### src/rtl/bicubic_scheduler_if.sv
// Bundle of every non-clock signal of the bicubic scheduler:
//   request channel  : req_valid/req_ready, req_x, req_y, req_fx, req_fy
//   image read port  : rd_en, rd_addr (= {yc, xc}), rd_data (1-cycle read latency)
//   cubic engine port: eng_x ({t, t^2, t^3}), eng_p, eng_cnt, eng_out
//   result channel   : res_valid/res_ready, res_data
// The master modport is the scheduler's view; slave is the surrounding
// system (request source, image RAM, engine, result consumer).
interface bicubic_scheduler_if #(
  parameter int XW = 5,
  parameter int YW = 5
);
  logic              req_valid;
  logic              req_ready;
  logic [XW-1:0]     req_x;
  logic [YW-1:0]     req_y;
  logic [7:0]        req_fx;
  logic [7:0]        req_fy;

  logic              rd_en;
  logic [XW+YW-1:0]  rd_addr;
  logic [7:0]        rd_data;

  logic [23:0]       eng_x;
  logic [7:0]        eng_p;
  logic [2:0]        eng_cnt;
  logic [7:0]        eng_out;

  logic              res_valid;
  logic [7:0]        res_data;
  logic              res_ready;

  modport master (
    input  req_valid, req_x, req_y, req_fx, req_fy,
    output req_ready,
    output rd_en, rd_addr,
    input  rd_data,
    output eng_x, eng_p, eng_cnt,
    input  eng_out,
    output res_valid, res_data,
    input  res_ready
  );

  modport slave (
    output req_valid, req_x, req_y, req_fx, req_fy,
    input  req_ready,
    input  rd_en, rd_addr,
    output rd_data,
    input  eng_x, eng_p, eng_cnt,
    output eng_out,
    input  res_valid, res_data,
    output res_ready
  );
endinterface

### src/rtl/bicubic_scheduler.sv
// Bicubic scheduler: turns one interpolation request into one output pixel by
// driving the shared 5-cycle cubic engine. For each request it reads the
// clamped 4x4 neighbourhood around (x, y), runs four horizontal passes with
// fx (one per row), then one vertical pass with fy over the row results.
// Fixed latency: res_valid rises 28 cycles after the accepting cycle.
// Ports:
//   clk  - clock
//   rst  - synchronous, active-high reset (aborts any request in flight)
//   bus  - bicubic_scheduler_if.master (request, image read, engine, result)
module bicubic_scheduler #(
  parameter int XW = 5,
  parameter int YW = 5
) (
  input  logic                  clk,
  input  logic                  rst,
  bicubic_scheduler_if.master   bus
);

  typedef enum logic [2:0] {IDLE, PRIME, HPASS, VPASS, FLUSH, CAPT, DONE} state_t;

  state_t            state_reg;
  logic [XW-1:0]     x_reg;
  logic [YW-1:0]     y_reg;
  logic [7:0]        fy_reg, fy2_reg, fy3_reg;
  logic [1:0]        row_reg;
  logic [2:0]        step_reg;     // engine step of the current cycle, 0 = seam
  logic [7:0]        hbuf [4];     // horizontal pass results, one per row

  logic              rd_en_reg;
  logic [XW+YW-1:0]  rd_addr_reg;
  logic [23:0]       eng_x_reg;
  logic [2:0]        eng_cnt_reg;
  logic              res_valid_reg;
  logic [7:0]        res_data_reg;
  logic [7:0]        eng_p_next;

  logic [7:0]        fx2_c, fx3_c, fy2_c, fy3_c;

  // Rounded Q0.8 product: (a*b + 128) >> 8.
  function automatic logic [7:0] mul_q8(input logic [7:0] a, input logic [7:0] b);
    logic [15:0] prod;
    prod = 16'(a) * 16'(b) + 16'd128;
    return prod[15:8];
  endfunction

  // idx 0..3 selects offset -1..+2. Two guard bits: the top bit is the sign
  // (below 0) and the next one flags overflow past the last column.
  function automatic logic [XW-1:0] clamp_x(input logic [XW-1:0] base, input logic [1:0] idx);
    logic [XW+1:0] s;
    s = {2'b00, base} + {{XW{1'b0}}, idx} - {{(XW+1){1'b0}}, 1'b1};
    if (s[XW+1])  return '0;
    else if (s[XW]) return '1;
    else          return s[XW-1:0];
  endfunction

  function automatic logic [YW-1:0] clamp_y(input logic [YW-1:0] base, input logic [1:0] idx);
    logic [YW+1:0] s;
    s = {2'b00, base} + {{YW{1'b0}}, idx} - {{(YW+1){1'b0}}, 1'b1};
    if (s[YW+1])  return '0;
    else if (s[YW]) return '1;
    else          return s[YW-1:0];
  endfunction

  // Powers are computed straight from the request inputs so eng_x already
  // holds {fx, fx^2, fx^3} in the PRIME cycle.
  assign fx2_c = mul_q8(bus.req_fx, bus.req_fx);
  assign fx3_c = mul_q8(fx2_c, bus.req_fx);
  assign fy2_c = mul_q8(bus.req_fy, bus.req_fy);
  assign fy3_c = mul_q8(fy2_c, bus.req_fy);

  always_ff @(posedge clk) begin
    if (rst) begin
      state_reg     <= IDLE;
      x_reg         <= '0;
      y_reg         <= '0;
      fy_reg        <= '0;
      fy2_reg       <= '0;
      fy3_reg       <= '0;
      row_reg       <= '0;
      step_reg      <= '0;
      rd_en_reg     <= 1'b0;
      rd_addr_reg   <= '0;
      eng_x_reg     <= '0;
      eng_cnt_reg   <= '0;
      res_valid_reg <= 1'b0;
      res_data_reg  <= '0;
    end else begin
      case (state_reg)
        IDLE: begin
          rd_en_reg   <= 1'b0;
          eng_cnt_reg <= 3'd0;
          if (bus.req_valid) begin
            x_reg       <= bus.req_x;
            y_reg       <= bus.req_y;
            fy_reg      <= bus.req_fy;
            fy2_reg     <= fy2_c;
            fy3_reg     <= fy3_c;
            eng_x_reg   <= {bus.req_fx, fx2_c, fx3_c};
            // PRIME issues the read for row 0, step 1.
            rd_en_reg   <= 1'b1;
            rd_addr_reg <= {clamp_y(bus.req_y, 2'd0), clamp_x(bus.req_x, 2'd0)};
            row_reg     <= 2'd0;
            state_reg   <= PRIME;
          end
        end
        PRIME: begin
          eng_cnt_reg <= 3'd1;
          step_reg    <= 3'd1;
          rd_en_reg   <= 1'b1;
          rd_addr_reg <= {clamp_y(y_reg, row_reg), clamp_x(x_reg, 2'd1)};
          state_reg   <= HPASS;
        end
        HPASS: begin
          // The previous row's result shows up the cycle after its seam.
          if (step_reg == 3'd1 && row_reg != 2'd0)
            hbuf[row_reg - 2'd1] <= bus.eng_out;
          case (step_reg)
            3'd1, 3'd2: begin
              eng_cnt_reg <= step_reg + 3'd1;
              step_reg    <= step_reg + 3'd1;
              rd_en_reg   <= 1'b1;
              rd_addr_reg <= {clamp_y(y_reg, row_reg), clamp_x(x_reg, step_reg[1:0] + 2'd1)};
            end
            3'd3: begin
              eng_cnt_reg <= 3'd4;
              step_reg    <= 3'd4;
              rd_en_reg   <= 1'b0;
            end
            3'd4: begin
              eng_cnt_reg <= 3'd0;
              step_reg    <= 3'd0;
              rd_en_reg   <= (row_reg != 2'd3);
              rd_addr_reg <= {clamp_y(y_reg, row_reg + 2'd1), clamp_x(x_reg, 2'd0)};
              // The engine samples X on the last seam for the vertical pass.
              if (row_reg == 2'd3)
                eng_x_reg <= {fy_reg, fy2_reg, fy3_reg};
            end
            default: begin
              eng_cnt_reg <= 3'd1;
              step_reg    <= 3'd1;
              if (row_reg == 2'd3) begin
                rd_en_reg <= 1'b0;
                state_reg <= VPASS;
              end else begin
                row_reg     <= row_reg + 2'd1;
                rd_en_reg   <= 1'b1;
                rd_addr_reg <= {clamp_y(y_reg, row_reg + 2'd1), clamp_x(x_reg, 2'd1)};
              end
            end
          endcase
        end
        VPASS: begin
          // Row 3 lands now; it is not consumed until step 4.
          if (step_reg == 3'd1)
            hbuf[3] <= bus.eng_out;
          if (step_reg == 3'd4) begin
            eng_cnt_reg <= 3'd0;
            step_reg    <= 3'd0;
            state_reg   <= FLUSH;
          end else begin
            eng_cnt_reg <= step_reg + 3'd1;
            step_reg    <= step_reg + 3'd1;
          end
        end
        FLUSH: begin
          eng_cnt_reg <= 3'd0;
          state_reg   <= CAPT;
        end
        CAPT: begin
          res_data_reg  <= bus.eng_out;
          res_valid_reg <= 1'b1;
          state_reg     <= DONE;
        end
        DONE: begin
          if (bus.res_ready) begin
            res_valid_reg <= 1'b0;
            state_reg     <= IDLE;
          end
        end
        default: state_reg <= IDLE;
      endcase
    end
  end

  // Pixel data reaches the engine in the same cycle rd_data is valid, so the
  // P input is a mux rather than a register.
  always_comb begin
    eng_p_next = 8'd0;
    if (state_reg == HPASS && step_reg != 3'd0)
      eng_p_next = bus.rd_data;
    else if (state_reg == VPASS)
      eng_p_next = hbuf[step_reg[1:0] - 2'd1];
  end

  assign bus.req_ready = (state_reg == IDLE);
  assign bus.rd_en     = rd_en_reg;
  assign bus.rd_addr   = rd_addr_reg;
  assign bus.eng_x     = eng_x_reg;
  assign bus.eng_cnt   = eng_cnt_reg;
  assign bus.eng_p     = eng_p_next;
  assign bus.res_valid = res_valid_reg;
  assign bus.res_data  = res_data_reg;

endmodule

### src/flat_wrapper.sv
// flat-port wrapper written by rule: the top's interface ports become plain ports
module bicubic_scheduler_flat 
#(
  parameter int XW = 5,
  parameter int YW = 5
)
  (clk, rst, bus_req_valid, bus_req_x, bus_req_y, bus_req_fx, bus_req_fy, bus_req_ready, bus_rd_en, bus_rd_addr, bus_rd_data, bus_eng_x, bus_eng_p, bus_eng_cnt, bus_eng_out, bus_res_valid, bus_res_data, bus_res_ready);
  bicubic_scheduler_if #(.XW(XW), .YW(YW)) bus_i ();
  input  logic clk;
  input  logic rst;
  input wire logic [$bits(bus_i.req_valid)-1:0] bus_req_valid;
  input wire logic [$bits(bus_i.req_x)-1:0] bus_req_x;
  input wire logic [$bits(bus_i.req_y)-1:0] bus_req_y;
  input wire logic [$bits(bus_i.req_fx)-1:0] bus_req_fx;
  input wire logic [$bits(bus_i.req_fy)-1:0] bus_req_fy;
  output wire logic [$bits(bus_i.req_ready)-1:0] bus_req_ready;
  output wire logic [$bits(bus_i.rd_en)-1:0] bus_rd_en;
  output wire logic [$bits(bus_i.rd_addr)-1:0] bus_rd_addr;
  input wire logic [$bits(bus_i.rd_data)-1:0] bus_rd_data;
  output wire logic [$bits(bus_i.eng_x)-1:0] bus_eng_x;
  output wire logic [$bits(bus_i.eng_p)-1:0] bus_eng_p;
  output wire logic [$bits(bus_i.eng_cnt)-1:0] bus_eng_cnt;
  input wire logic [$bits(bus_i.eng_out)-1:0] bus_eng_out;
  output wire logic [$bits(bus_i.res_valid)-1:0] bus_res_valid;
  output wire logic [$bits(bus_i.res_data)-1:0] bus_res_data;
  input wire logic [$bits(bus_i.res_ready)-1:0] bus_res_ready;
  assign bus_i.req_valid = bus_req_valid;
  assign bus_i.req_x = bus_req_x;
  assign bus_i.req_y = bus_req_y;
  assign bus_i.req_fx = bus_req_fx;
  assign bus_i.req_fy = bus_req_fy;
  assign bus_req_ready = bus_i.req_ready;
  assign bus_rd_en = bus_i.rd_en;
  assign bus_rd_addr = bus_i.rd_addr;
  assign bus_i.rd_data = bus_rd_data;
  assign bus_eng_x = bus_i.eng_x;
  assign bus_eng_p = bus_i.eng_p;
  assign bus_eng_cnt = bus_i.eng_cnt;
  assign bus_i.eng_out = bus_eng_out;
  assign bus_res_valid = bus_i.res_valid;
  assign bus_res_data = bus_i.res_data;
  assign bus_i.res_ready = bus_res_ready;
  bicubic_scheduler #(.XW(XW), .YW(YW)) u_core (.clk(clk), .rst(rst), .bus(bus_i));
endmodule
### config.mk
export PLATFORM = asap7
export DESIGN_NAME = bicubic_scheduler_flat
export DESIGN_NICKNAME = d
export VERILOG_FILES = /design/src/rtl/bicubic_scheduler_if.sv /design/src/rtl/bicubic_scheduler.sv /design/src/flat_wrapper.sv
export SDC_FILE = /design/constraint.sdc
export NUM_CORES = 1
export LEC_CHECK = 0
export ABC_AREA = 1
export BUFFER_PORTS_ARGS = -buffer_cell BUFx2_ASAP7_75t_R
export CORE_MARGIN = 1
export CORE_UTILIZATION = 56
export CORNER = TC
export CTS_CLUSTER_SIZE = 8
export DETAILED_ROUTE_END_ITERATION = 10
export MAX_ROUTING_LAYER = M5
export PLACE_DENSITY = 0.8
export SLEW_MARGIN = 25
export SYNTH_ARGS = -nofsm -noshare
export SYNTH_HDL_FRONTEND = slang
export SYNTH_SLANG_ARGS = --single-unit
export TNS_END_PERCENT = 50
### constraint.sdc
# times in ps, capacitances in fF
create_clock -name clk -period 1070 [get_ports clk]
set_clock_uncertainty 10 [all_clocks]
set_input_delay 0 -clock clk [delete_from_list [all_inputs] [get_ports clk]]
set_output_delay 0 -clock clk [all_outputs]
set_load 0.5 [all_outputs]
### asap7_excerpts/config.mk
# Some lines of asap7/config.mk
# The design's config.mk overrides what is set with ?=.
export DONT_USE_CELLS          = *x1p*_ASAP7* *xp*_ASAP7*
export DONT_USE_CELLS          += SDF* ICG*
export IO_PLACER_H             ?= M4
export IO_PLACER_V             ?= M5
export MIN_ROUTING_LAYER       ?= M2
export MIN_CLK_ROUTING_LAYER   ?= M4
export MAX_ROUTING_LAYER       ?= M7
### asap7_excerpts/tech.lef
# Some lines of asap7/lef/asap7_tech_1x_201209.lef
LAYER M1
  TYPE ROUTING ;
  DIRECTION VERTICAL ;
  PITCH 0.036 ;
  WIDTH 0.018 ;
END M1
LAYER M2
  TYPE ROUTING ;
  DIRECTION HORIZONTAL ;
  WIDTH 0.018 ;
  PITCH 0.045 0.036 ;
END M2
LAYER M3
  TYPE ROUTING ;
  DIRECTION VERTICAL ;
  PITCH 0.036 ;
  WIDTH 0.018 ;
END M3
LAYER M4
  TYPE ROUTING ;
  DIRECTION HORIZONTAL ;
  PITCH 0.048 ;
  WIDTH 0.024 ;
END M4
LAYER M5
  TYPE ROUTING ;
  DIRECTION VERTICAL ;
  PITCH 0.048 ;
  WIDTH 0.024 ;
END M5
LAYER M6
  TYPE ROUTING ;
  DIRECTION HORIZONTAL ;
  PITCH 0.064 ;
  WIDTH 0.032 ;
END M6
LAYER M7
  TYPE ROUTING ;
  DIRECTION VERTICAL ;
  PITCH 0.064 ;
  WIDTH 0.032 ;
  TYPE ROUTING ;
  DIRECTION VERTICAL ;
END M7
# Some lines of asap7/lef/asap7sc7p5t_28_R_1x_220121a.lef
SITE asap7sc7p5t
  CLASS CORE ;
  SIZE 0.054 BY 0.270 ;
END asap7sc7p5t
### asap7_excerpts/setRC.tcl
# Some lines of asap7/setRC.tcl
# Resistance in kohm and capacitance in fF, per um of wire. Final timing uses extracted values instead.
set_layer_rc -layer M2 -resistance 4.62311E-02 -capacitance 1.84542E-01
set_layer_rc -layer M3 -resistance 3.63251E-02 -capacitance 1.53955E-01
set_layer_rc -layer M4 -resistance 2.03083E-02 -capacitance 1.89434E-01
set_layer_rc -layer M5 -resistance 1.93005E-02 -capacitance 1.71593E-01
set_layer_rc -layer M6 -resistance 1.18619E-02 -capacitance 1.76146E-01
set_layer_rc -layer M7 -resistance 1.25311E-02 -capacitance 1.47030E-01
set_wire_rc -signal -resistance 3.23151E-02 -capacitance 1.73323E-01
set_wire_rc -clock -resistance 5.13971E-02 -capacitance 1.44549E-01
### asap7_excerpts/cells.lib
/* Parts of the Liberty data used for synthesis and timing (excerpt, values as in the source).
   Cells: for some kinds of gate, the type with the most instances after synthesis of run 1. Some
   cells of the worst setup path after synthesis of run 1 are included. Delay tables are given for
   some arcs of that path. Of an arc's conditions, only those that set its delay on the path are
   kept. All files have the units and conditions of the first. Everything else is left out. */
/* asap7/lib/NLDM/asap7sc7p5t_INVBUF_RVT_TT_nldm_220122.lib.gz */
library (asap7sc7p5t_INVBUF_RVT_TT_nldm_211120) {
  delay_model : table_lookup;
  capacitive_load_unit (1,ff);
  leakage_power_unit : "1pW";
  time_unit : "1ps";
  voltage_unit : "1V";
  input_threshold_pct_fall : 50;
  input_threshold_pct_rise : 50;
  nom_temperature : 25;
  nom_voltage : 0.7;
  output_threshold_pct_fall : 50;
  output_threshold_pct_rise : 50;
  slew_lower_threshold_pct_fall : 10;
  slew_lower_threshold_pct_rise : 10;
  slew_upper_threshold_pct_fall : 90;
  slew_upper_threshold_pct_rise : 90;
  operating_conditions (PVT_0P7V_25C) {
    process : 1;
    temperature : 25;
    voltage : 0.7;
  }
  cell (INVx1_ASAP7_75t_R) {
    area : 0.04374;
    leakage_power () {
      value : 51.1588;
    }
    pin (Y) {
      direction : output;
      function : "!A";
    }
    pin (A) {
      direction : input;
      capacitance : 0.619928;
      rise_capacitance : 0.619928;
      fall_capacitance : 0.619647;
    }
  }
}
/* asap7/lib/NLDM/asap7sc7p5t_OA_RVT_TT_nldm_211120.lib.gz */
library (asap7sc7p5t_OA_RVT_TT_nldm_211120) {
  lu_table_template (delay_template_7x7_x1) {
    variable_1 : input_net_transition;
    variable_2 : total_output_net_capacitance;
  }
  cell (OAI21x1_ASAP7_75t_R) {
    area : 0.11664;
    pin (Y) {
      direction : output;
      function : "(!A1 * !A2) + (!B)";
      timing () {
        related_pin : "A2";
        timing_sense : negative_unate;
        timing_type : combinational;
        cell_rise (delay_template_7x7_x1) {
          index_1 ("5, 10, 20, 40, 80, 160, 320");
          index_2 ("0.72, 1.44, 2.88, 5.76, 11.52, 23.04, 46.08");
          values ( \
            "10.3322, 13.1683, 18.7966, 29.9517, 52.2451, 96.7766, 185.788", \
            "11.6909, 14.5349, 20.1832, 31.3675, 53.6559, 98.1501, 187.188", \
            "14.1583, 17.2087, 22.8561, 34.0502, 56.3046, 100.952, 189.98", \
            "17.7709, 21.4119, 27.9083, 39.3948, 61.8334, 106.403, 195.057", \
            "22.9054, 27.3503, 35.5232, 49.1045, 72.5953, 117.166, 206.036", \
            "29.9966, 36.0839, 46.4939, 63.1631, 91.4179, 138.746, 228.205", \
            "40.5997, 48.6266, 61.9226, 83.4973, 119.041, 175.968, 270.975" \
          );
        }
      }
    }
    pin (A1) {
      direction : input;
      capacitance : 1.1124;
      rise_capacitance : 1.1124;
      fall_capacitance : 1.09705;
    }
    pin (A2) {
      direction : input;
      capacitance : 0.952497;
      rise_capacitance : 0.952497;
      fall_capacitance : 0.952422;
    }
    pin (B) {
      direction : input;
      capacitance : 1.25069;
      rise_capacitance : 1.24855;
      fall_capacitance : 1.25069;
    }
  }
}
/* asap7/lib/NLDM/asap7sc7p5t_SIMPLE_RVT_TT_nldm_211120.lib.gz */
library (asap7sc7p5t_SIMPLE_RVT_TT_nldm_211120) {
  lu_table_template (delay_template_7x7_x1) {
    variable_1 : input_net_transition;
    variable_2 : total_output_net_capacitance;
  }
  cell (FAx1_ASAP7_75t_R) {
    area : 0.20412;
    pin (CON) {
      direction : output;
      function : "(!A * !B) + (!A * !CI) + (!B * !CI)";
    }
    pin (SN) {
      direction : output;
      function : "(A * B * !CI) + (A * !B * CI) + (!A * B * CI) + (!A * !B * !CI)";
      timing () {
        related_pin : "CI";
        timing_sense : positive_unate;
        timing_type : combinational;
        when : "(!A * B)";
        cell_fall (delay_template_7x7_x1) {
          index_1 ("5, 10, 20, 40, 80, 160, 320");
          index_2 ("0.72, 1.44, 2.88, 5.76, 11.52, 23.04, 46.08");
          values ( \
            "36.7449, 50.4959, 77.5302, 131.435, 238.676, 453.394, 883.359", \
            "38.0219, 51.8179, 79.0035, 132.937, 240.497, 455.188, 885.15", \
            "40.9192, 54.6979, 82.2491, 136.04, 243.568, 458.322, 888.175", \
            "47.3049, 60.9557, 88.4718, 142.082, 249.458, 464.778, 894.464", \
            "57.1755, 72.532, 101.212, 154.739, 262.214, 477.259, 907.135", \
            "71.4704, 90.1304, 123.225, 181.182, 288.497, 502.744, 932.583", \
            "90.6232, 113.997, 154.368, 223.209, 340.79, 554.762, 982.931" \
          );
        }
      }
      timing () {
        related_pin : "CI";
        timing_sense : non_unate;
        timing_type : combinational;
        cell_fall (delay_template_7x7_x1) {
          index_1 ("5, 10, 20, 40, 80, 160, 320");
          index_2 ("0.72, 1.44, 2.88, 5.76, 11.52, 23.04, 46.08");
          values ( \
            "36.7449, 50.4959, 77.5302, 131.435, 238.676, 453.394, 883.359", \
            "38.0219, 51.8179, 79.0035, 132.937, 240.497, 455.188, 885.15", \
            "40.9192, 54.6979, 82.2491, 136.04, 243.568, 458.322, 888.175", \
            "47.3049, 60.9557, 88.4718, 142.082, 249.458, 464.778, 894.464", \
            "57.1755, 72.532, 101.212, 154.739, 262.214, 477.259, 907.135", \
            "71.4704, 90.1304, 123.225, 181.182, 288.497, 502.744, 932.583", \
            "90.6232, 113.997, 154.368, 223.209, 340.79, 554.762, 982.931" \
          );
        }
      }
    }
    pin (A) {
      direction : input;
      capacitance : 1.82696;
      rise_capacitance : 1.82329;
      fall_capacitance : 1.82696;
    }
    pin (B) {
      direction : input;
      capacitance : 1.99671;
      rise_capacitance : 1.99586;
      fall_capacitance : 1.99671;
    }
    pin (CI) {
      direction : input;
      capacitance : 1.49446;
      rise_capacitance : 1.4923;
      fall_capacitance : 1.49446;
    }
  }
  cell (NAND2x1_ASAP7_75t_R) {
    area : 0.08748;
    leakage_power () {
      value : 91.2355;
    }
    pin (Y) {
      direction : output;
      function : "(!A) + (!B)";
      timing () {
        related_pin : "B";
        timing_sense : negative_unate;
        timing_type : combinational;
        cell_fall (delay_template_7x7_x1) {
          index_1 ("5, 10, 20, 40, 80, 160, 320");
          index_2 ("0.72, 1.44, 2.88, 5.76, 11.52, 23.04, 46.08");
          values ( \
            "6.5223, 8.65977, 12.8212, 21.0656, 37.5115, 70.413, 136.198", \
            "8.14373, 10.2745, 14.4145, 22.6994, 39.1016, 72.107, 137.834", \
            "10.2158, 13.1088, 17.7457, 25.9856, 42.3784, 75.3163, 141.036", \
            "12.9037, 16.8992, 23.1671, 32.7547, 49.335, 82.1571, 147.899", \
            "15.9811, 21.3879, 30.0204, 43.0511, 62.8081, 95.4389, 161.352", \
            "19.2702, 26.6206, 38.4652, 56.308, 82.4591, 122.475, 188.335", \
            "21.6028, 31.7518, 47.6553, 72.2157, 108.6, 161.703, 241.635" \
          );
        }
      }
    }
    pin (A) {
      direction : input;
      capacitance : 0.990183;
      rise_capacitance : 0.990183;
      fall_capacitance : 0.953971;
    }
    pin (B) {
      direction : input;
      capacitance : 0.990331;
      rise_capacitance : 0.988843;
      fall_capacitance : 0.990331;
    }
  }
  cell (NOR2x1_ASAP7_75t_R) {
    area : 0.08748;
    leakage_power () {
      value : 82.0628;
    }
    pin (Y) {
      direction : output;
      function : "(!A * !B)";
    }
    pin (A) {
      direction : input;
      capacitance : 1.00136;
      rise_capacitance : 0.963743;
      fall_capacitance : 1.00136;
    }
    pin (B) {
      direction : input;
      capacitance : 1.01718;
      rise_capacitance : 1.01718;
      fall_capacitance : 1.01471;
    }
  }
}
# ---- Use of the excerpt's cells after synthesis of run 1
# cell count total_area_um2
set synth_cells_by_type {}
lappend synth_cells_by_type {INVx1 332 14.522}
lappend synth_cells_by_type {NOR2x1 184 16.096}
lappend synth_cells_by_type {NAND2x1 159 13.909}
lappend synth_cells_by_type {OAI21x1 96 11.197}
lappend synth_cells_by_type {FAx1 77 15.717}
lappend synth_cells_by_type {{types not in the excerpt (37)} 1008 132.197}
lappend synth_cells_by_type {{all cells} 1856 203.639}

# ---- Slew, load and delay along the worst setup path after synthesis of run 1
# No wires, ideal clock.
dict set report synth_launch {
  path_type {input to register}
  input_arrival_ps 0.0
}
# cell pins edge_in_out input_slew_ps fanout load_fF cell_delay_ps t_out_ps
set synth_path_arcs {}
lappend synth_path_arcs {BUFx3 A->Y fall->fall 0.0 10 8.50 24.1 24.1}
lappend synth_path_arcs {BUFx2 A->Y fall->fall 23.4 10 6.29 34.1 58.1}
lappend synth_path_arcs {NAND2x1 A->Y fall->rise 25.6 2 2.46 24.9 83.1}
lappend synth_path_arcs {FAx1 CI->SN rise->rise 31.0 1 1.49 56.0 139.1}
lappend synth_path_arcs {FAx1 CI->SN rise->fall 55.7 1 1.49 66.6 205.7}
lappend synth_path_arcs {FAx1 CI->SN fall->fall 45.9 1 2.00 73.4 279.0}
lappend synth_path_arcs {FAx1 B->CON fall->rise 54.3 2 1.64 43.1 322.2}
lappend synth_path_arcs {FAx1 CON->SN rise->fall 55.2 2 1.62 27.1 349.3}
lappend synth_path_arcs {INVx1 A->Y fall->rise 46.0 1 0.55 15.2 364.5}
lappend synth_path_arcs {OA21x2 A1->Y rise->rise 17.0 2 1.87 25.9 390.4}
lappend synth_path_arcs {OAI21x1 B->Y rise->fall 14.7 1 0.95 11.8 402.2}
lappend synth_path_arcs {OAI21x1 A2->Y fall->rise 13.1 2 2.44 19.3 421.5}
lappend synth_path_arcs {{[... 18 more ...]} n/a n/a n/a n/a n/a n/a n/a}
lappend synth_path_arcs {AND2x2 A->Y fall->fall 39.4 1 0.62 30.0 891.5}
lappend synth_path_arcs {INVx1 A->Y fall->rise 8.3 3 2.10 13.6 905.2}
lappend synth_path_arcs {NAND2x1 B->Y rise->fall 20.9 2 1.58 13.7 918.9}
lappend synth_path_arcs {INVx1 A->Y fall->rise 16.1 1 0.55 9.7 928.6}
lappend synth_path_arcs {AND3x1 C->Y rise->rise 10.2 1 1.02 25.9 954.5}
lappend synth_path_arcs {NOR2x1 B->Y rise->fall 15.5 3 2.05 15.5 970.0}
lappend synth_path_arcs {OA21x2 A1->Y fall->fall 20.0 1 0.62 25.7 995.6}
lappend synth_path_arcs {INVx1 A->Y fall->rise 8.6 1 0.96 9.2 1004.8}
lappend synth_path_arcs {MAJx2 C->Y rise->rise 11.4 2 2.49 27.5 1032.2}
lappend synth_path_arcs {XNOR2x1 B->Y rise->rise 18.0 1 0.95 23.0 1055.3}
lappend synth_path_arcs {OAI21x1 A2->Y rise->fall 18.5 1 0.96 11.6 1066.9}
lappend synth_path_arcs {AOI21x1 A2->Y fall->rise 15.2 1 0.56 12.2 1079.1}
dict set report synth_capture {
  arrival_time_ps 1079.1
  required_ps 1038.5
  path_slack_ps -40.6
}

==> flow_metrics.tcl, run 1 <==
set metrics [dict create \
    fill_cells 1868 \
    ys_top_cells_by_count "INVx1 (332), NOR2x1 (184), NAND2x1 (159)" \
    p_clk_frac 0.067 \
    dpl.hpwl_um 3341 \
    critPathRequiredTime_ps 1124 \
    crit_buf_inv 9 \
    p_sw_frac 0.4617 \
    core_area_um2 359.3 \
    end_kind "flop" \
    criticalPathCategory "in2reg" \
    drtIter0Drc 257 \
    synthFlopType "DFFHQNx1" \
    layout-drive-gt1-share 0.3393 \
    grt_overflow 0 \
    area_delta_synth_final_pct 13.65 \
    syn-mean-instance-area_um2 0.1097 \
    power_density_nw_per_um2 9619 \
    htreeDepth 4 \
    crit_arrival_ps 1070 \
    largest_reg_flops 32 \
    die_h_um 21.07 \
    start_util 0.5668 \
    num_antenna_cells 0 \
    relSlewSlack 0.2836 \
    fin_util 0.6442 \
    slew_viol_final 0 \
    die_x_um 21.07 \
    cts_tree "done" \
    routedWlPerCell_um 1.855 \
    leakage_nw 191.7 \
    yosys_warnings 1 \
    path_max_fanout 5 \
    synth_fp_nets 1979 \
    fin_tns_setup_ps 0 \
    combPwrFrac 0.826 \
    grt_usage 0.1505 \
    clkSinkCount 121 \
    crit_family "adder cells" \
    grt_pass1_vias 15000 \
    fmax_mhz 984.2 \
    wl_m2_um 1467 \
    syn-cell-area_um2 203.6 \
    drcViolationCount 0 \
    pin_count 102 \
    grt_max_degree 48 \
    synth_top_cell_by_area "DFFHQNx1" \
    yosys_register_bits 121 \
    intPower_mw 1.198 \
    synthArstFlopShare 0 \
    std_cell_rows 70 \
    synth_area_leaders "DFFHQNx1 (17%), NOR2x1 (7.9%), FAx1 (7.7%), INVx1 (7.1%), AOI21x1 (6.9%)" \
    hold_violations 0 \
    place.gp.congestion 0.6652 \
    die_area_um2 443.9 \
    power_switching_mw 1.028 \
    root_buffer "BUFx4" \
    max-cap-violations 0 \
    m4_length_um 412 \
    ys_types 42 \
    seq_power_share 0.107 \
    grt_first_pass_wirelength_um 6851 \
    worst_setup_path_start_kind "primary input" \
    finalNonFillerCells 2250 \
    final_nets 2220 \
    first_pass_iters 5 \
    ys_seq_area_frac 0.1733 \
    setup_viol 0 \
    ir_drop_mv 5.780 \
    min_path_type "in2reg" \
    worst_path_max_delay_cell "FAx1" \
    dp_cells 2099 \
    synth_cells 1856 \
    rsz0062_at_grt "false" \
    cpMostUsedCell "OAI21x1" \
    synth_top_area_frac 0.1733 \
    routed.top_layer "M5" \
    post-route-period-util 0.9496 \
    tightest_slew_ps 229.3 \
    cts_made_buffers 17 \
    viasPerCell 6.986 \
    routed_wl_um 4174 \
    clk_latency_ps 84 \
    min_period_ps 1016 \
    vias 15720 \
    dr_wl_m3_um 2229 \
    port_buffers 101 \
    crit_path_max_incr_delay_ps 79 \
    ant_nets 0 \
    cts_buffer_depth 2 \
    yosys.cell_count.top_type "INVx1" \
    status "completed" \
    clk_pin_slew_ps 15 \
]
-- metrics by stage --
step / hold slack, ps / setup WS, ps / power [mW] / cell area, um^2
2_1_floorplan: -1.800 / -26.04 / 1.794 / 204.4
3_3_place_gp: 19.07 / -28.80 / 2.013 / 216.8
3_5_place_dp: 19.68 / -43.25 / 2.041 / 216.8
4_1_cts: 0.1333 / 14.50 / 2.200 / 229.8
5_1_grt: 0.2809 / 1.977 / 2.316 / 231.4
6_report: 1.877 / 53.97 / 2.226 / 231.4
-- layer usage --
layer,global-route usage,up-vias
M1,-,6259
M2,0.2587,8597
M3,0.2597,779
M4,0.01955,83
M5,0.01675,0
M6,-,0
M7,-,-
-- area by class of cell --
class	instances	area (um^2)	share of cell area
clock inverters	11	1.225	0.005292
clock buffers	21	4.199	0.01814
multi-input cells	1322	148.1	0.6401
flip-flops and latches	121	35.28	0.1525
well taps	140	4.082	0.01764
repair buffers	296	23.50	0.1016
inverters	339	14.99	0.06476
-- cell families (layout without fill, tap and decap cells) --
logic type,count (synthesis),in the layout,share of synthesized area
AO/OA/AOI/OAI,531,531,0.2855
flip-flops,121,121,0.1733
AND/OR/NAND/NOR,594,594,0.2699
XOR/XNOR,110,110,0.08678
adder cells (fa/ha/maj),87,87,0.08363
buffers and inverters,413,667,0.1010
-- worst min-delay path: cells and delay by family --
kind	cells	cell delay, ps
AOI/OAI and AO/OA	1	17
buffers and inverters	5	90
-- path summary, 6_finish.rpt --
| path | start | end | slack (ps) | depth (start not counted) |
|---|---|---|---|---|
| hold reg to reg | u_core.fy_reg[2] | u_core.fy_reg[2] | 45 | 1 |
| setup / recovery | bus_req_fx[0] | u_core.bus.eng_x[6] | 54 | 41 |
| setup reg to reg | u_core.state_reg[1] | u_core.bus.eng_x[2] | 429 | 12 |
| hold / removal | rst | u_core.bus.rd_addr[7] | 2 | 6 |
-- power by group through the flow --
| stage | logic, mW | registers [mW] | clock network [mW] |
|---|---|---|---|
| final | 1.84 | 0.238 | 0.149 |
| after global routing | 1.92 | 0.240 | 0.153 |
| after CTS | 1.81 | 0.238 | 0.149 |
| after detailed placement | 1.80 | 0.242 | 0 |
| after global placement | 1.77 | 0.242 | 0 |
| after floorplan | 1.56 | 0.235 | 0 |
-- timing repair --
item | in CTS | in global routing
endpoints found under the setup margin | 0 | 6
endpoints found under the hold margin | 89 | 27
setup buffers | 0 | 6
hold buffers | 104 | 12
resized for setup | 0 | 4
-- cells in the final DEF, fill, tap and decap left out, types with 4 or more instances in the layout --
cell type  instances
INVx1            331
OAI21x1           96
AOI21x1          121
MAJx2             10
BUFx2            213
XOR2x2            88
FAx1              77
NAND3x1           17
AND2x2           128
OAI22x1            5
NAND2x1          155
DFFHQNx1         121
OA211x2           23
AOI22x1            7
BUFx10            18
BUFx6f             7
INVx2              6
AO221x1            7
BUFx3             75
INVx3              6
OR2x2              4
AOI221x1           9
XNOR2x2           20
NOR2x1           184
AO21x1           148
AO32x1            16
AND3x1            50
NAND2x2           15
OA21x2            85
OR3x1             22
NOR3x1             7
AO22x1             9
(Power assumes the default switching activity.)
==> inputs of run 2 (changes only) <==
Settings changed: PLACE_DENSITY 0.8 to 0.77.
Clock period 1070 ps to 1020 ps, I/O delays scaled along.
==> flow_metrics.tcl, run 2 (synthesized netlist as in run 1, its figures left out) <==
set metrics [dict create \
    dpl_cell_area_um2 222.9 \
    place.gp.congestion 0.6644 \
    end_kind "flop" \
    area_delta_synth_final_pct 16.83 \
    vias 15710 \
    fill_cells 1872 \
    grt_max_degree 48 \
    htreeDepth 4 \
    fmax_mhz 1010 \
    grt_usage 0.1513 \
    cts_tree "done" \
    relSlewSlack 0.2781 \
    max-cap-violations 0 \
    clkSinkCount 121 \
    multiInputGateArea_um2 148.5 \
    num_antenna_cells 0 \
    clk_latency_ps 84 \
    hold_violations 0 \
    worst_setup_path_start_kind "primary input" \
    largest_reg_flops 32 \
    crit_path_max_incr_delay_ps 69 \
    crit_buf_inv 9 \
    reg2reg_from "u_core.state_reg[1]" \
    root_buffer "BUFx4" \
    hp-start "bus_eng_out[6]" \
    port_buffers 101 \
    crit_family "adder cells" \
    critPathRequiredTime_ps 1069 \
    die_area_um2 443.9 \
    cpMostUsedCell "FAx1" \
    status "completed" \
    first_pass_iters 4 \
    ant_nets 0 \
    die_x_um 21.07 \
    min_period_ps 990.5 \
    pin_count 102 \
    routed_wl_um 4143 \
    criticalPathCategory "in2reg" \
    start_util 0.5668 \
    startpoint "bus_req_fx[7]" \
    min_path_type "in2reg" \
    layout_common_cells "INVx1 (326), BUFx2 (208), NOR2x1 (183)" \
    post-route-period-util 0.9711 \
    cts_made_buffers 17 \
    grt_first_pass_wirelength_um 6880 \
    rsz0062_at_grt "true" \
    std_cell_rows 70 \
    final_nets 2282 \
    setup_viol 0 \
    fin_area_um2 237.9 \
    drcViolationCount 0 \
    cts_buffer_depth 2 \
    tightest_slew_ps 231.0 \
    clk_pin_slew_ps 16 \
    grt_pass1_vias 14950 \
    layout_commonest_cell "INVx1" \
    worst_path_max_delay_cell "FAx1" \
    viasPerCell 6.797 \
    grt_overflow 0 \
    dpl.hpwl_um 3365 \
    seq_area_um2 35.28 \
    slew_viol_final 0 \
    die_h_um 21.07 \
    routedWlPerCell_um 1.792 \
    layout-drive-gt1-share 0.3623 \
    core_area_um2 359.3 \
    path_max_fanout 5 \
    crit_arrival_ps 1040 \
    drtIter0Drc 299 \
]
==> run 2: cell count changes in the layout (fill, tap and decap cells not counted), moves of 2 or more <==
cell / before / now
INVx6: 2 / 4
NAND2x1: 155 / 153
INVx1: 331 / 326
INVx2: 6 / 10
BUFx2: 213 / 208
INVx3: 6 / 3
NAND2x2: 15 / 17
CKINVDCx5p33: 1 / 3
BUFx6f: 7 / 5
BUFx3: 75 / 143
==> run 2: metal layers <==
metal | wire length (um) | global-route usage | vias to the layer above
M1 | - | - | 6383
M2 | 1459 | 0.2595 | 8508
M3 | 2240 | 0.2645 | 753
M4 | 381 | 0.01786 | 70
M5 | 61 | 0.01489 | 0
M6 | 0 | - | 0
M7 | 0 | - | -
==> run 2: path summary, 6_finish.rpt <==
check	to	slack, ps	cells past startpoint
max	u_core.bus.eng_x[5]	29	40
min	u_core.hbuf[0][6]	3	6
max reg2reg	u_core.bus.eng_x[9]	417	11
min reg2reg	u_core.fy_reg[5]	45	1
==> run 2: cell type report <==
class,instances,share of cell area
repair buffers,358,0.1218
well taps,140,0.01716
inverters,339,0.06343
flip-flops and latches,121,0.1483
multi-input cells,1322,0.6243
clock inverters,12,0.007906
clock buffers,20,0.01716
==> run 2: stage by stage <==
step / setup WS, ps / utilization / setup TNS (ps) / hold slack [ps] / instances
finish: 29.46 / 0.6622 / 0 / 2.619 / 2312
global route: -23.06 / 0.6622 / -58.61 / 0.7554 / 2312
CTS: 3.319 / 0.6589 / 0 / 1.480 / 2305
detailed placement: -107.3 / 0.6204 / -837.7 / 19.51 / 2165
global placement: -84.12 / 0.6204 / -571.3 / 19.26 / 2165
floorplan: -76.03 / - / -395.5 / -1.800 / 1856
==> run 2: repair_timing <==
item                                    CTS  global route
pin swaps                                 7            14
hold buffers                            107             2
gates resized for setup                   0            17
setup buffers                             1             5
endpoints found under the hold margin    89             2
endpoints found under the setup margin    4            11
==> run 2: worst register-to-register path, stage delays in order, from the launching register on <==
cell and delay, ps:
DFFHQNx1 79, INVx1 36, NAND2x1 31, NOR2x1 95, INVx1 50, NOR2x1 16
INVx1 14, AND3x1 71, INVx1 79, BUFx3 60, NAND2x1 21, OA211x2 28
Power of run 2 is left out: the tool's default activity adds up to more than one toggle a clock period on the data nets, which glitch-free logic cannot reach.
==> inputs of run 3 (changes only) <==
Settings changed: PLACE_DENSITY 0.77 to 0.82.
==> flow_metrics.tcl, run 3 (synthesized netlist as in run 1, its figures left out) <==
set metrics [dict create \
    clk_pin_slew_ps 14 \
    rr_worst_depth 13 \
    crit_family "adder cells" \
    fin_area_um2 239.1 \
    reg2reg_to "u_core.bus.eng_x[15]" \
    die_h_um 21.07 \
    pin_count 102 \
    place.gp.congestion 0.6378 \
    cts_buffer_depth 2 \
    num_antenna_cells 0 \
    crit_buf_inv 13 \
    viasPerCell 6.920 \
    port_buffers 101 \
    start_util 0.5668 \
    htreeDepth 4 \
    grt_max_degree 48 \
    path_max_fanout 15 \
    setup_viol 0 \
    die_x_um 21.07 \
    worstHoldPathCells 6 \
    crit_arrival_ps 1054 \
    std_cell_rows 70 \
    criticalPathCategory "in2reg" \
    area_delta_synth_final_pct 17.43 \
    layout_commonest_cell "INVx1" \
    core_area_um2 359.3 \
    min_to "u_core.y_reg[3]" \
    finalNonFillerCells 2325 \
    fmax_mhz 996.8 \
    cts_made_buffers 17 \
    dpl.hpwl_um 3428 \
    min_path_type "in2reg" \
    hold_violations 0 \
    drtIter0Drc 400 \
    post-route-period-util 0.9836 \
    ant_nets 0 \
    first_pass_iters 4 \
    grt_pass1_vias 15360 \
    root_buffer "BUFx4" \
    grt_usage 0.1550 \
    layout_common_cells "INVx1 (326), BUFx2 (202), NOR2x1 (183)" \
    clk_latency_ps 85 \
    fill_cells 1759 \
    cts_tree "done" \
    tightest_slew_ps 166.1 \
    largest_reg_flops 32 \
    crit_path_max_incr_delay_ps 67 \
    max-cap-violations 0 \
    die_area_um2 443.9 \
    grt_overflow 0 \
    layout-drive-gt1-share 0.3661 \
    worst_path_max_delay_cell "FAx1" \
    ff2ff_setup_slack_ps 428 \
    relSlewSlack 0.4808 \
    min_period_ps 1003 \
    holdWs_ps 3.637 \
    status "completed" \
    critPathRequiredTime_ps 1070 \
    dpl_cell_area_um2 224.4 \
    slew_viol_final 0 \
    end_kind "flop" \
    clkSinkCount 121 \
    grt_first_pass_wirelength_um 7037 \
    rsz0062_at_grt "true" \
    routed_wl_um 4274 \
    worst_setup_path_start_kind "primary input" \
    routedWlPerCell_um 1.838 \
    vias 16090 \
    drcViolationCount 0 \
    final_nets 2296 \
    hp-start "bus_req_y[3]" \
    reg2reg_from "u_core.state_reg[1]" \
    fin_tns_setup_ps 0 \
    dp_cells 2182 \
]
-- run 3: changes by cell type in the layout (fill, tap and decap cells not counted), sizes merged --
cell     before  now
CKINVDC       3    2
BUF         378  394
INV         348  346
-- run 3: worst min-delay path: cells and delay by family --
family	cells	cell delay, ps
compound gates	1	22
buf+inv	5	88
-- run 3: how the worst max path moves through the flow --
stage | end | depth (start not counted) | slack, ps | start
after floorplan | u_core.bus.eng_x[5] | 39 | -76 | bus_req_fx[5]
after detailed placement | u_core.bus.eng_x[5] | 41 | -100 | bus_req_fx[0]
after global routing | u_core.bus.eng_x[5] | 41 | -29 | bus_req_fx[0]
final | u_core.bus.eng_x[5] | 39 | 17 | bus_req_fx[6]
after global placement | u_core.bus.eng_x[5] | 41 | -77 | bus_req_fx[0]
after CTS | u_core.bus.eng_x[5] | 39 | 0.8 | bus_req_fx[6]
-- run 3: cell type report --
type / instances / area (um^2) / area share
Multi-Input combinational cell: 1322 / 148.5 / 0.6211
Sequential cell: 121 / 35.28 / 0.1476
Timing Repair Buffer: 372 / 30.24 / 0.1265
Inverter: 339 / 15.09 / 0.06311
Clock buffer: 22 / 4.622 / 0.01933
Tap cell: 140 / 4.082 / 0.01707
Clock inverter: 9 / 1.298 / 0.005426
-- run 3: per-layer routing --
layer | vias up | track usage | wire length, um
M2 | 8766 | 0.2592 | 1476
M5 | 0 | 0.01628 | 64
M3 | 824 | 0.2733 | 2297
M1 | 6408 | - | -
M4 | 90 | 0.02141 | 435
M7 | - | - | 0
M6 | 0 | - | 0
-- run 3: what timing repair did --
item / 4_1_cts / 5_1_grt
endpoints found under the setup margin: 3 / 12
hold endpoints to repair: 98 / 1
hold buffers: 103 / 1
setup buffers: 0 / 6
pin swaps: 6 / 7
resized for setup: 0 / 15
-- run 3: stage by stage --
step	util	worst slack, ps
final	0.6656	16.76
after global routing	0.6656	-28.60
after CTS	0.6619	0.8290
after detailed placement	0.6245	-100.4
after global placement	0.6245	-77.33
after floorplan	-	-76.03
Power of run 3 is left out for the same reason.
